==> config.mk <==
export PLATFORM = ihp-sg13g2
export DESIGN_NAME = decimal_counter_core_flat
export DESIGN_NICKNAME = d
export VERILOG_FILES = /design/src/rtl/decimal_counter_pkg.sv /design/src/rtl/decimal_counter_core_if.sv /design/src/rtl/decimal_counter_core_bcd_digit.sv /design/src/rtl/decimal_counter_core.sv /design/src/flat_wrapper.sv
export SDC_FILE = /design/constraint.sdc
export NUM_CORES = 1
export LEC_CHECK = 0
export BUFFER_PORTS_ARGS = -buffer_cell sg13g2_buf_2
export CAP_MARGIN = 20
export CORE_AREA = 18 18 81 84
export CTS_BUF_LIST = sg13g2_buf_2
export DETAILED_ROUTE_END_ITERATION = 16
export DIE_AREA = 0 0 99 102
export HOLD_SLACK_MARGIN = 0.05
export PLACE_DENSITY = 0.87
export SLEW_MARGIN = 30
export SYNTH_ARGS = -nofsm -noshare
export SYNTH_HDL_FRONTEND = slang
export SYNTH_SLANG_ARGS = --single-unit
export TNS_END_PERCENT = 20
==> constraint.sdc <==
create_clock -name iClk -period 2.51 [get_ports iClk]
set_input_delay 0.3765 -clock iClk [delete_from_list [all_inputs] [get_ports iClk]]
set_output_delay 0.3765 -clock iClk [all_outputs]
set_load 0.02 [all_outputs]
==> src/rtl/decimal_counter_pkg.sv <==
// Shared types and constants for the multi-digit BCD counter.
// Optional build macro: DECIMAL_COUNTER_DOWN_EN (adds down-counting).
package decimal_counter_pkg;

   localparam int unsigned BCD_W = 4;
   localparam logic [BCD_W-1:0] BCD_MAX = 4'd9;

   typedef enum logic {
      ST_STOP = 1'b0,
      ST_RUN  = 1'b1
   } state_t;

   // Next value of one digit, wrapping 9->0 going up and 0->9 going down.
   function automatic logic [BCD_W-1:0] bcdStep(input logic [BCD_W-1:0] val, input logic down);
      if (down)
         return (val == '0) ? BCD_MAX : val - 4'd1;
      else
         return (val == BCD_MAX) ? '0 : val + 4'd1;
   endfunction

endpackage

==> src/rtl/decimal_counter_core_if.sv <==
// Control/status bundle between the divider chain, the counter and the display stage.
// Optional build macro: DECIMAL_COUNTER_DOWN_EN adds the iDown signal.
interface decimal_counter_core_if #(
   parameter int unsigned NUM_DIGITS = 4
);
   logic                      iTickClk;
   logic                      iStart;
   logic                      iStop;
   logic                      iClear;
`ifdef DECIMAL_COUNTER_DOWN_EN
   logic                      iDown;
`endif
   logic [4*NUM_DIGITS-1:0]   oDigits;
   logic                      oRunning;
   logic                      oWrap;

`ifdef DECIMAL_COUNTER_DOWN_EN
   modport master (
      output iTickClk, iStart, iStop, iClear, iDown,
      input  oDigits, oRunning, oWrap
   );
   modport slave (
      input  iTickClk, iStart, iStop, iClear, iDown,
      output oDigits, oRunning, oWrap
   );
`else
   modport master (
      output iTickClk, iStart, iStop, iClear,
      input  oDigits, oRunning, oWrap
   );
   modport slave (
      input  iTickClk, iStart, iStop, iClear,
      output oDigits, oRunning, oWrap
   );
`endif

endinterface

==> src/rtl/decimal_counter_core_bcd_digit.sv <==
// One BCD digit of the counter; oCarry flags the digit about to roll over in the current direction.
module bcd_digit
   import decimal_counter_pkg::*;
(
   input  logic             iClk,
   input  logic             iRst,
   input  logic             iClear,
   input  logic             iEn,
   input  logic             iDown,
   output logic [BCD_W-1:0] oVal,
   output logic             oCarry
);

   always_ff @(posedge iClk) begin
      if (iRst)
         oVal <= '0;
      else if (iClear)
         oVal <= '0;
      else if (iEn)
         oVal <= bcdStep(oVal, iDown);
   end

   assign oCarry = iDown ? (oVal == '0) : (oVal == BCD_MAX);

endmodule

==> src/rtl/decimal_counter_core.sv <==
// Multi-digit BCD counter advanced by rising edges of a slow divided clock.
// Optional build macro: DECIMAL_COUNTER_DOWN_EN enables iDown (tick decrements).
module decimal_counter_core
   import decimal_counter_pkg::*;
#(
   parameter int unsigned NUM_DIGITS  = 4,
   parameter int unsigned SYNC_STAGES = 2
) (
   input  logic                  iClk,
   input  logic                  iRst,
   decimal_counter_core_if.slave bus
);

   logic [SYNC_STAGES-1:0] syncQ;
   logic                   delayQ;
   logic                   tick;
   state_t                 state;
   logic                   down;
   logic [NUM_DIGITS:0]    en;
   logic [NUM_DIGITS-1:0]  carry;
   logic                   wrapQ;

   always_ff @(posedge iClk) begin
      if (iRst) begin
         syncQ  <= '0;
         delayQ <= 1'b0;
      end else begin
         syncQ[0] <= bus.iTickClk;
         for (int unsigned i = 1; i < SYNC_STAGES; i++)
            syncQ[i] <= syncQ[i-1];
         delayQ <= syncQ[SYNC_STAGES-1];
      end
   end

   assign tick = syncQ[SYNC_STAGES-1] & ~delayQ;

   // Stop has priority when both requests arrive together.
   always_ff @(posedge iClk) begin
      if (iRst)
         state <= ST_STOP;
      else begin
         case (state)
            ST_STOP: if (bus.iStart && !bus.iStop) state <= ST_RUN;
            ST_RUN:  if (bus.iStop) state <= ST_STOP;
            default: state <= ST_STOP;
         endcase
      end
   end

`ifdef DECIMAL_COUNTER_DOWN_EN
   assign down = bus.iDown;
`else
   assign down = 1'b0;
`endif

   assign en[0] = tick & (state == ST_RUN);

   for (genvar g = 0; g < NUM_DIGITS; g++) begin : gDigit
      bcd_digit uDigit (
         .iClk   (iClk),
         .iRst   (iRst),
         .iClear (bus.iClear),
         .iEn    (en[g]),
         .iDown  (down),
         .oVal   (bus.oDigits[g*BCD_W +: BCD_W]),
         .oCarry (carry[g])
      );
      assign en[g+1] = en[g] & carry[g];
   end

   // Enable rippling out of the top digit means every digit rolled over.
   always_ff @(posedge iClk) begin
      if (iRst)
         wrapQ <= 1'b0;
      else
         wrapQ <= en[NUM_DIGITS] & ~bus.iClear;
   end

   assign bus.oRunning = (state == ST_RUN);
   assign bus.oWrap    = wrapQ;

endmodule

==> src/flat_wrapper.sv <==
// flat-port wrapper written by rule: the top's interface ports become plain ports
module decimal_counter_core_flat import decimal_counter_pkg::*;
#(
   parameter int unsigned NUM_DIGITS  = 4,
   parameter int unsigned SYNC_STAGES = 2
)
  (iClk, iRst, bus_iTickClk, bus_iStart, bus_iStop, bus_iClear, bus_oDigits, bus_oRunning, bus_oWrap);
  decimal_counter_core_if #(.NUM_DIGITS(NUM_DIGITS)) bus_i ();
  input  logic iClk;
  input  logic iRst;
  input wire logic [$bits(bus_i.iTickClk)-1:0] bus_iTickClk;
  input wire logic [$bits(bus_i.iStart)-1:0] bus_iStart;
  input wire logic [$bits(bus_i.iStop)-1:0] bus_iStop;
  input wire logic [$bits(bus_i.iClear)-1:0] bus_iClear;
  output wire logic [$bits(bus_i.oDigits)-1:0] bus_oDigits;
  output wire logic [$bits(bus_i.oRunning)-1:0] bus_oRunning;
  output wire logic [$bits(bus_i.oWrap)-1:0] bus_oWrap;
  assign bus_i.iTickClk = bus_iTickClk;
  assign bus_i.iStart = bus_iStart;
  assign bus_i.iStop = bus_iStop;
  assign bus_i.iClear = bus_iClear;
  assign bus_oDigits = bus_i.oDigits;
  assign bus_oRunning = bus_i.oRunning;
  assign bus_oWrap = bus_i.oWrap;
  decimal_counter_core #(.NUM_DIGITS(NUM_DIGITS), .SYNC_STAGES(SYNC_STAGES)) u_core (.iClk(iClk), .iRst(iRst), .bus(bus_i));
endmodule
==> results of run 1 <==
flip-flops by register name, indices dropped and copies added (netlist names):
| register | flops |
|---|---|
| u_core.bus.oRunning | 1 |
| u_core.bus.oWrap | 1 |
| u_core.delayQ | 1 |
| u_core.gDigit.uDigit.oVal | 16 |
| u_core.syncQ | 2 |
layout make-up:
| class | count | area [um2] |
|---|---|---|
| clock buffer | 5 | 45.4 |
| sequential | 21 | 1030 |
| tie | 21 | 152 |
| inverter | 8 | 45.4 |
| timing repair buffer | 29 | 252 |
| clock inverter | 3 | 16.3 |
| fill | 227 | 1540 |
| multi-input combinational | 91 | 927 |
path summary, 6_finish.rpt:
| check | start | to | slack [ns] | depth (start not counted) |
|---|---|---|---|---|
| hold reg to reg | u_core.syncQ[0] | u_core.syncQ[1] | 0.27 | 1 |
| hold / removal | u_core.syncQ[0] | u_core.syncQ[1] | 0.27 | 1 |
| setup / recovery | u_core.gDigit[0].uDigit.oVal[2] | u_core.gDigit[2].uDigit.oVal[2] | 1.18 | 5 |
| setup reg to reg | u_core.gDigit[0].uDigit.oVal[2] | u_core.gDigit[2].uDigit.oVal[2] | 1.18 | 5 |
where the power goes:
part	internal (W)	total, W	switching (W)
logic	0.00000514	0.0000158	0.0000106
clock network	0.0000434	0.000119	0.0000755
registers	0.000451	0.000452	0.000000607
total	0.000500	0.000587	0.0000867
per-layer routing:
metal   GRT usage, %  wire [um]
Metal2          14.9       2000
Metal3          8.25       1560
Metal4             0        166
Metal5             0          0
metrics by stage:
stage	instance area, um2	worst slack, ns	total power (W)
4_1_cts	2470	1.18	0.000590
3_5_place_dp	2410	1.20	0.000476
2_1_floorplan	2240	1.36	0.000470
3_3_place_gp	2410	1.24	0.000475
6_report	2470	1.18	0.000587
5_1_grt	2470	1.08	0.000606
cell families (layout without fill, tap and decap cells):
| kind of cell | count (synthesis) | after routing | synth area share, % |
|---|---|---|---|
| DFF | 21 | 21 | 49.0 |
| xor gates and xnor gates | 3 | 3 | 2.08 |
| buffers and inverters | 13 | 45 | 6.40 |
| and+or+nand+nor | 66 | 66 | 30.9 |
| muxes | 4 | 4 | 3.46 |
| AOI/OAI and AO/OA | 18 | 18 | 7.79 |
| other | 1 | 21 | 0.346 |
placed cells by master, fill, tap and decap left out, types with 6 or more instances in the layout:
cell / netlist / final
tiehi: 1 / 21
dfrbpq_1: 21 / 21
a21oi_1: 8 / 8
nor3_1: 8 / 8
nand4_1: 6 / 6
buf_1: 2 / 6
o21ai_1: 10 / 10
and2_1: 6 / 6
nor2b_1: 9 / 9
nor2_1: 12 / 12
buf_2: 0 / 28
inv_1: 7 / 10
worst max-delay path, stage by stage, from the launching register on:
cell	delay, ns
dfrbpq_1	0.24
nand2b_1	0.15
or4_1	0.30
buf_1	0.18
nor3_1	0.15
mux2_1	0.19
==> impl_metrics.csv, run 1 <==
group,metric,value,unit
timing,rsz0062_at_grt,"false",
routing,drc,0,
yosys,seq_area_frac_synth,49.0,%
yosys,avgSynthCellArea,16.6,um2
timing,fanout_violations,0,
routing,wl_per_cell,20.9,um
layout,nets,183,
routing,drtPass1Iterations,4,
layout,fin_util,61.5,%
power,p_per_area,238,nW/um2
timing,drv_slew,0,
clock_tree,hold_buffers,0,
layout,drive_above_1_share,18.0,%
yosys,netlist_area,2100,um2
clock_tree,cts_root_buf,"buf_2",
critical_path,arrival,1.42,ns
place,post-place-cells,170,
clock_tree,path_clk_slew,0.07,ns
timing,period_needed,1.33,ns
yosys,synth_ff_type,"dfrbpq_1",
global_route,grtUsageTotal,5.62,%
clock_tree,clk_latency,0.20,ns
routing,vias,1007,
critical_path,start_kind,"register",
power,ir_worst_vdd,996,uV
timing,skew,0.00450,ns
yosys,syn_inst,126,
place,port_buffers,23,
routing,viasPerCell,5.66,
layout,final_cell_count_no_fill,178,
power,total_leakage_power,103,nW
critical_path,crit_fanout,8,
global_route,grt_pass1_wl,6070,um
routing,first_iter_violations,131,
status,status,"finished, final reports clean",
yosys,synth_top_area_share,49.0,%
timing,whs,0.267,ns
critical_path,critPathRequiredTime,2.60,ns
timing,fin_crit_sh,52.8,%
die,placementRows,17,
critical_path,cp-end-kind,"register",
yosys,synth-seq-cells,21,
clock_tree,cts.repair.resized,0,
layout,areaGrowthSynthToFinish,17.6,%
clock_tree,cts_max_level,2,
die,die-area,10100,um2
die,nWellTaps,0,
timing,finalSetupViolations,0,
place,place_congestion,0.478,
die,die_y,102,um
yosys,synth.distinct_cells,28,
clock_tree,cts_setup_buffers,0,
die,dieWidth,99,um
die,num_io_pins,24,
global_route,grt_pass1_vias,993,
timing,worst_slew_pin_slew,0.347,ns
routing,wl,3720,um
yosys,synth_warnings,1,
timing,relSlewSlack,86.2,%
run,drv_cap,0,
clock_tree,clockBufferDepth,2,
layout,n_antenna_cell,0,
timing,hold_viol,0,
global_route,grt_max_degree,9,
yosys,synth.most_common_cell,"dfrbpq_1",
die,fp.coreArea,4010,um2
yosys,yosys-top-cells-count,"dfrbpq_1, nor2_1, o21ai_1, nor2b_1",
yosys,synth_top_cell_by_area,"dfrbpq_1",
clock_tree,cts_num_sinks,21,
clock_tree,cts-buffers-inserted,5,
clock_tree,tritoncts,"built",
timing,tns,0,ns
worst_hold_path,hold_path_class,"register to register",
die,start_util,52.3,%
routing,postRouteAntennaNets,0,
global_route,antenna_found_initial,0,
timing,fmax,754,MHz
critical_path,path_class,"register to register",
yosys,synth_area_leaders,"dfrbpq_1, o21ai_1, nor2_1",
global_route,overflow,0,
place,place_hpwl,2850,um
No activity file was read; power rests on OpenSTA's default activity.
==> inputs of run 2 (changes only) <==
Settings changed: ABC_AREA from default to 1, PLACE_DENSITY 0.87 to 0.83.
Clock period 2.51 ns to 1.3 ns, I/O delays scaled along.
==> run 2 against run 1 <==
Power is 93% higher. Clock power is 93% higher. Synthesized area is 6.0% lower. First-iteration DRC count is 54% lower. Combinational power is 87% higher. Core utilization is 1.8 points lower. Clock skew hardly changed. Global-route usage is 0.15 points lower.
==> impl_metrics.csv, run 2 <==
group,metric,value,unit
routing,postRouteAntennaNets,0,
global_route,grt_pass1_wl,5830,um
status,status,"finished, final reports clean",
critical_path,start_kind,"register",
timing,period_needed,1.05,ns
routing,wl,3510,um
global_route,antenna_found_initial,0,
critical_path,arrival,1.14,ns
routing,wl_per_cell,18.6,um
global_route,grt_max_degree,9,
die,die-area,10100,um2
routing,viasPerCell,5.10,
layout,n_antenna_cell,0,
yosys,yosys-top-cells-count,"nand2_1, nor2_1, dfrbpq_1, inv_1, nor3_1",
yosys,avgSynthCellArea,14.4,um2
yosys,synth_top_area_share,52.2,%
die,num_io_pins,24,
timing,worst_slew_pin_slew,0.191,ns
clock_tree,cts_num_sinks,21,
layout,drive_above_1_share,20.1,%
clock_tree,cts_setup_buffers,0,
yosys,synth_warnings,1,
power,p_total,0.00113,W
routing,wl_metal2,2100,um
global_route,grtUsageTotal,5.48,%
timing,finalSetupViolations,0,
clock_tree,path_clk_slew,0.07,ns
timing,skew,0.00440,ns
layout,final_common_cell,"nand2_1",
die,start_util,49.2,%
global_route,overflow,0,
layout,final_cell_mix,"nand2_1, buf_2, nor2_1, dfrbpq_1, tiehi",
clock_tree,cts_root_buf,"buf_2",
yosys,syn_inst,137,
critical_path,crit_fanout,5,
clock_tree,clockBufferDepth,2,
global_route,grt_pass1_vias,959,
die,placementRows,17,
power,ir_worst_vdd,8630,uV
die,nWellTaps,0,
layout,top_register,"u_core.gDigit.uDigit.oVal",
routing,wl_metal3,1330,um
routing,first_iter_violations,60,
layout,largest_reg_flops,16,
die,dieWidth,99,um
timing,rsz0062_at_grt,"false",
power,p_per_area,473,nW/um2
worst_hold_path,hold_path_class,"input port to register",
timing,fanout_violations,0,
critical_path,cpPeakStageDelay,0.25,ns
layout,top_regs,"u_core.gDigit.uDigit.oVal: 16 flops, u_core.syncQ: 2 flops",
power,total_leakage_power,106,nW
yosys,synth-seq-cells,21,
yosys,synth.most_common_cell,"nand2_1",
timing,drv_slew,0,
timing,hold_viol,0,
clock_tree,hold_buffers,0,
layout,areaGrowthSynthToFinish,21.4,%
critical_path,cp-end-kind,"register",
timing,tns,0,ns
yosys,synth_top_cell_by_area,"dfrbpq_1",
clock_tree,clk_latency,0.20,ns
clock_tree,cts_max_level,2,
yosys,synth.distinct_cells,19,
timing,relSlewSlack,92.4,%
place,place_congestion,0.488,
place,place_hpwl,2800,um
yosys,synth_area_leaders,"dfrbpq_1, nand2_1, nor2_1",
yosys,seq_area_frac_synth,52.2,%
critical_path,critPathSlowestCell,"dfrbpq_1",
routing,drtPass1Iterations,4,
yosys,synth_ff_type,"dfrbpq_1",
layout,nets,194,
critical_path,critPathRequiredTime,1.39,ns
routing,dr_wl_metal4,85,um
critical_path,path_class,"register to register",
timing,fin_crit_sh,80.6,%
place,port_buffers,23,
die,die_y,102,um
routing,drc,0,
run,drv_cap,0,
critical_path,worstPathCellList,"inv_1, nor2_1, inv_1, nor2_1, nand3_1, nand2_1, a21oi_1",
clock_tree,tritoncts,"built",
die,fp.coreArea,4010,um2
clock_tree,cts.repair.resized,0,
timing,fmax,954,MHz
yosys,netlist_area,1970,um2
routing,vias,964,
clock_tree,cts-buffers-inserted,5,
==> run 2: where the power goes <==
part | internal [W] | switching, W
registers | 0.000871 | 0.00000187
clock network | 0.0000839 | 0.000146
logic | 0.00000974 | 0.0000198
==> run 2: worst max-delay path, delay by kind of cell, from the launching register on <==
kind / cells / cell delay [ns]
AND/OR/NAND/NOR: 4 / 0.49
buffers and inverters: 2 / 0.14
flip-flops: 1 / 0.25
AO/OA/AOI/OAI: 1 / 0.06
==> run 2: through the flow <==
step	std cells	instance area [um2]	setup WS, ns	hold slack, ns	utilization [%]
6_report	189	2400	0.252	0.100	59.7
5_1_grt	189	2400	0.131	0.0621	59.7
4_1_cts	189	2400	0.262	0.0928	59.7
3_5_place_dp	181	2330	0.294	0.252	58.2
3_3_place_gp	181	2330	0.355	0.248	58.2
2_1_floorplan	157	2120	0.389	0.243	-
==> run 2: cell families after synthesis <==
logic type      share of synthesized area (%)
buf+inv                                  4.88
compound gates                           3.22
simple gates                             37.2
other cells                             0.368
flops                                    52.2
xor+xnor                                 2.21
==> run 2: final timing paths <==
path / cells after the start / start / end / slack, ns
worst min register to register: 1 / u_core.syncQ[0] / u_core.syncQ[1] / 0.27
worst min-delay path: 2 / bus_iStop / u_core.bus.oRunning / 0.10
worst max-delay path: 7 / u_core.gDigit[2].uDigit.oVal[0] / u_core.gDigit[3].uDigit.oVal[2] / 0.25
worst max register to register: 7 / u_core.gDigit[2].uDigit.oVal[0] / u_core.gDigit[3].uDigit.oVal[2] / 0.25
==> run 2: layout make-up <==
class	count	area (um2)
inverters	17	96.2
repair buffers	24	216
clock buffers	5	45.4
flip-flops and latches	21	1030
fillers	232	1610
tie cells	21	152
clock inverters	3	16.3
multi-input cells	98	840
==> run 2: routing by layer <==
| metal | track usage (%) | share of wire [%] | vias to the layer above |
|---|---|---|---|
| Metal4 | 0 | 2.4 | 0 |
| Metal3 | 7.66 | 38 | 24 |
| Metal2 | 15.0 | 60 | 412 |
| Metal1 | - | - | 528 |
| Metal5 | 0 | 0 | - |
==> inputs of run 3 (changes only) <==
Settings changed: CORE_AREA 18 18 81 84 to default, CORE_UTILIZATION from default to 50, DIE_AREA 0 0 99 102 to default, PLACE_DENSITY 0.83 to 0.86.
Clock period 1.3 ns to 0.8 ns, I/O delays scaled along.
==> run 3 against run 2 <==
Cell count rose by 25%. Combinational power rose by 110%. Critical path type unchanged. Sequential power rose by 63%. Worst hold slack got worse by 0.019 ns. Critical endpoint is now u_core.gDigit[2].uDigit.oVal[1]. The run now ends with setup timing unresolved. Global-route usage rose by 0.98 points. Die area fell by 5.3%.
==> impl_metrics.csv, run 3 (synthesized netlist as in run 2, its figures left out) <==
group,metric,value,unit
routing,top_layer,"Metal4",
layout,ff_latch_area,1050,um2
timing,relSlewSlack,92.5,%
layout,areaGrowthSynthToFinish,45.9,%
routing,drtPass1Iterations,4,
clock_tree,cts_num_sinks,21,
power,p_per_area,640,nW/um2
critical_path,start_kind,"register",
layout,nets,241,
status,status,"finished with violations",
die,num_io_pins,24,
die,dieWidth,97.8,um
clock_tree,cts_root_buf,"buf_2",
timing,worst_slew_pin_slew,0.189,ns
timing,period_needed,0.986,ns
clock_tree,clk_latency,0.19,ns
layout,final_cell_mix,"buf_1, buf_2, nand2_1, tiehi, nor2_1",
timing,tns,-2.31,ns
clock_tree,cts_max_level,2,
timing,fmax,1010,MHz
layout,top_regs,"u_core.gDigit.uDigit.oVal: 16 flops, u_core.syncQ: 2 flops",
timing,rsz0062_at_grt,"true",
timing,hold_viol,0,
critical_path,path_class,"register to register",
place,place_congestion,0.490,
timing,fin_crit_sh,123,%
worst_hold_path,hold_path_class,"input port to register",
status,failed_checks,"setup timing",
place,post-place-cells,212,
critical_path,critPathRequiredTime,0.87,ns
timing,drv_slew,0,
critical_path,crit_fanout,4,
routing,dr_wl_metal4,209,um
place,place_hpwl,3140,um
layout,final_common_cell,"buf_1",
critical_path,ff2ff_setup_slack,-0.19,ns
critical_path,arrival,1.06,ns
place,place_area,2590,um2
timing,layout_setup_ws,-0.186,ns
routing,wl,4150,um
clock_tree,cts-buffers-inserted,5,
power,total_leakage_power,73.2,nW
global_route,grt_pass1_vias,1141,
place,port_buffers,23,
routing,wl_per_cell,17.6,um
timing,finalSetupViolations,16,
layout,top_register,"u_core.gDigit.uDigit.oVal",
run,drv_cap,0,
timing,whs,0.0811,ns
die,placementRows,16,
global_route,grt_max_degree,7,
die,die_y,97.8,um
routing,postRouteAntennaNets,0,
die,die-area,9570,um2
power,p_total,0.00184,W
layout,final_cell_area,2880,um2
global_route,grtUsageTotal,6.46,%
clock_tree,tritoncts,"built",
routing,viasPerCell,4.69,
routing,first_iter_violations,62,
timing,fanout_violations,0,
routing,wl_metal2,2540,um
clock_tree,path_clk_slew,0.07,ns
global_route,overflow,0,
routing,wl_metal3,1400,um
routing,vias,1108,
layout,drive_above_1_share,31.8,%
layout,largest_reg_flops,16,
layout,multi_input_area,914,um2
clock_tree,clockBufferDepth,2,
global_route,grt_pass1_wl,6630,um
power,ir_worst_vdd,4240,uV
global_route,antenna_found_initial,0,
die,start_util,52.3,%
die,nWellTaps,0,
layout,n_antenna_cell,0,
timing,skew,0.00564,ns
die,fp.coreArea,3770,um2
layout,fill_cells,170,
routing,drc,0,
critical_path,cp-end-kind,"register",
layout,final_cell_count_no_fill,236,
==> run 3: cell count changes in the layout (fill, tap and decap cells not counted), moves of 4 or more <==
cell,previous run,this run
dfrbpq_2,0,9
nor3_1,11,7
nand2_1,30,25
nor2_1,24,18
dfrbpq_1,21,12
buf_2,28,35
nand2_2,2,7
nor3_2,3,7
buf_1,1,38
nor2_2,3,9
==> run 3: worst max-delay path: stages (launching register included) <==
cell,delay [ns]
dfrbpq_2,0.21
nand3_1,0.12
buf_1,0.11
nor2_2,0.09
nand2_2,0.08
buf_1,0.08
nor3_2,0.08
nand2_1,0.06
nand2_1,0.04
==> run 3: what timing repair did <==
item / CTS / global route
hold buffers: 1 / 0
endpoints found under the hold margin: 1 / 0
resized for setup: 10 / 13
setup buffers: 9 / 6
setup endpoints to repair: 15 / 19
pin swaps: 16 / 16
==> run 3: final cells by class <==
cell class / instances / share of cell area [%]
Inverter: 17 / 3.53
Tie cell: 21 / 5.30
Clock inverter: 3 / 0.567
Sequential cell: 21 / 36.3
Clock buffer: 5 / 1.58
Multi-Input combinational cell: 98 / 31.8
Timing Repair Buffer: 71 / 20.9
==> run 3: through the flow <==
| stage | utilization, % | setup slack (ns) |
|---|---|---|
| 6_report | 76.3 | -0.186 |
| 5_1_grt | 76.3 | -0.265 |
| 4_1_cts | 73.6 | -0.136 |
| 3_5_place_dp | 68.8 | -0.138 |
| 3_3_place_gp | 68.8 | -0.0990 |
| 2_1_floorplan | - | -0.0520 |
==> run 3: layer usage <==
metal	vias up	global-route usage (%)
Metal5	-	0
Metal4	0	1.15
Metal3	28	8.01
Metal2	458	18.2
Metal1	622	-
==> run 3: path summary, 6_finish.rpt <==
kind                  startpoint                              end  cells after the start
max          u_core.bus.oRunning  u_core.gDigit[2].uDigit.oVal[1]                      8
min                         iRst                  u_core.syncQ[1]                      2
max reg2reg  u_core.bus.oRunning  u_core.gDigit[2].uDigit.oVal[1]                      8
min reg2reg      u_core.syncQ[0]                  u_core.syncQ[1]                      1
==> run 3: report_power, final <==
part	switching [W]	internal, W	total, W
combinational	0.0000390	0.0000231	0.0000622
clock	0.000221	0.000136	0.000358
sequential	0.00000242	0.00142	0.00142
total	0.000263	0.00158	0.00184
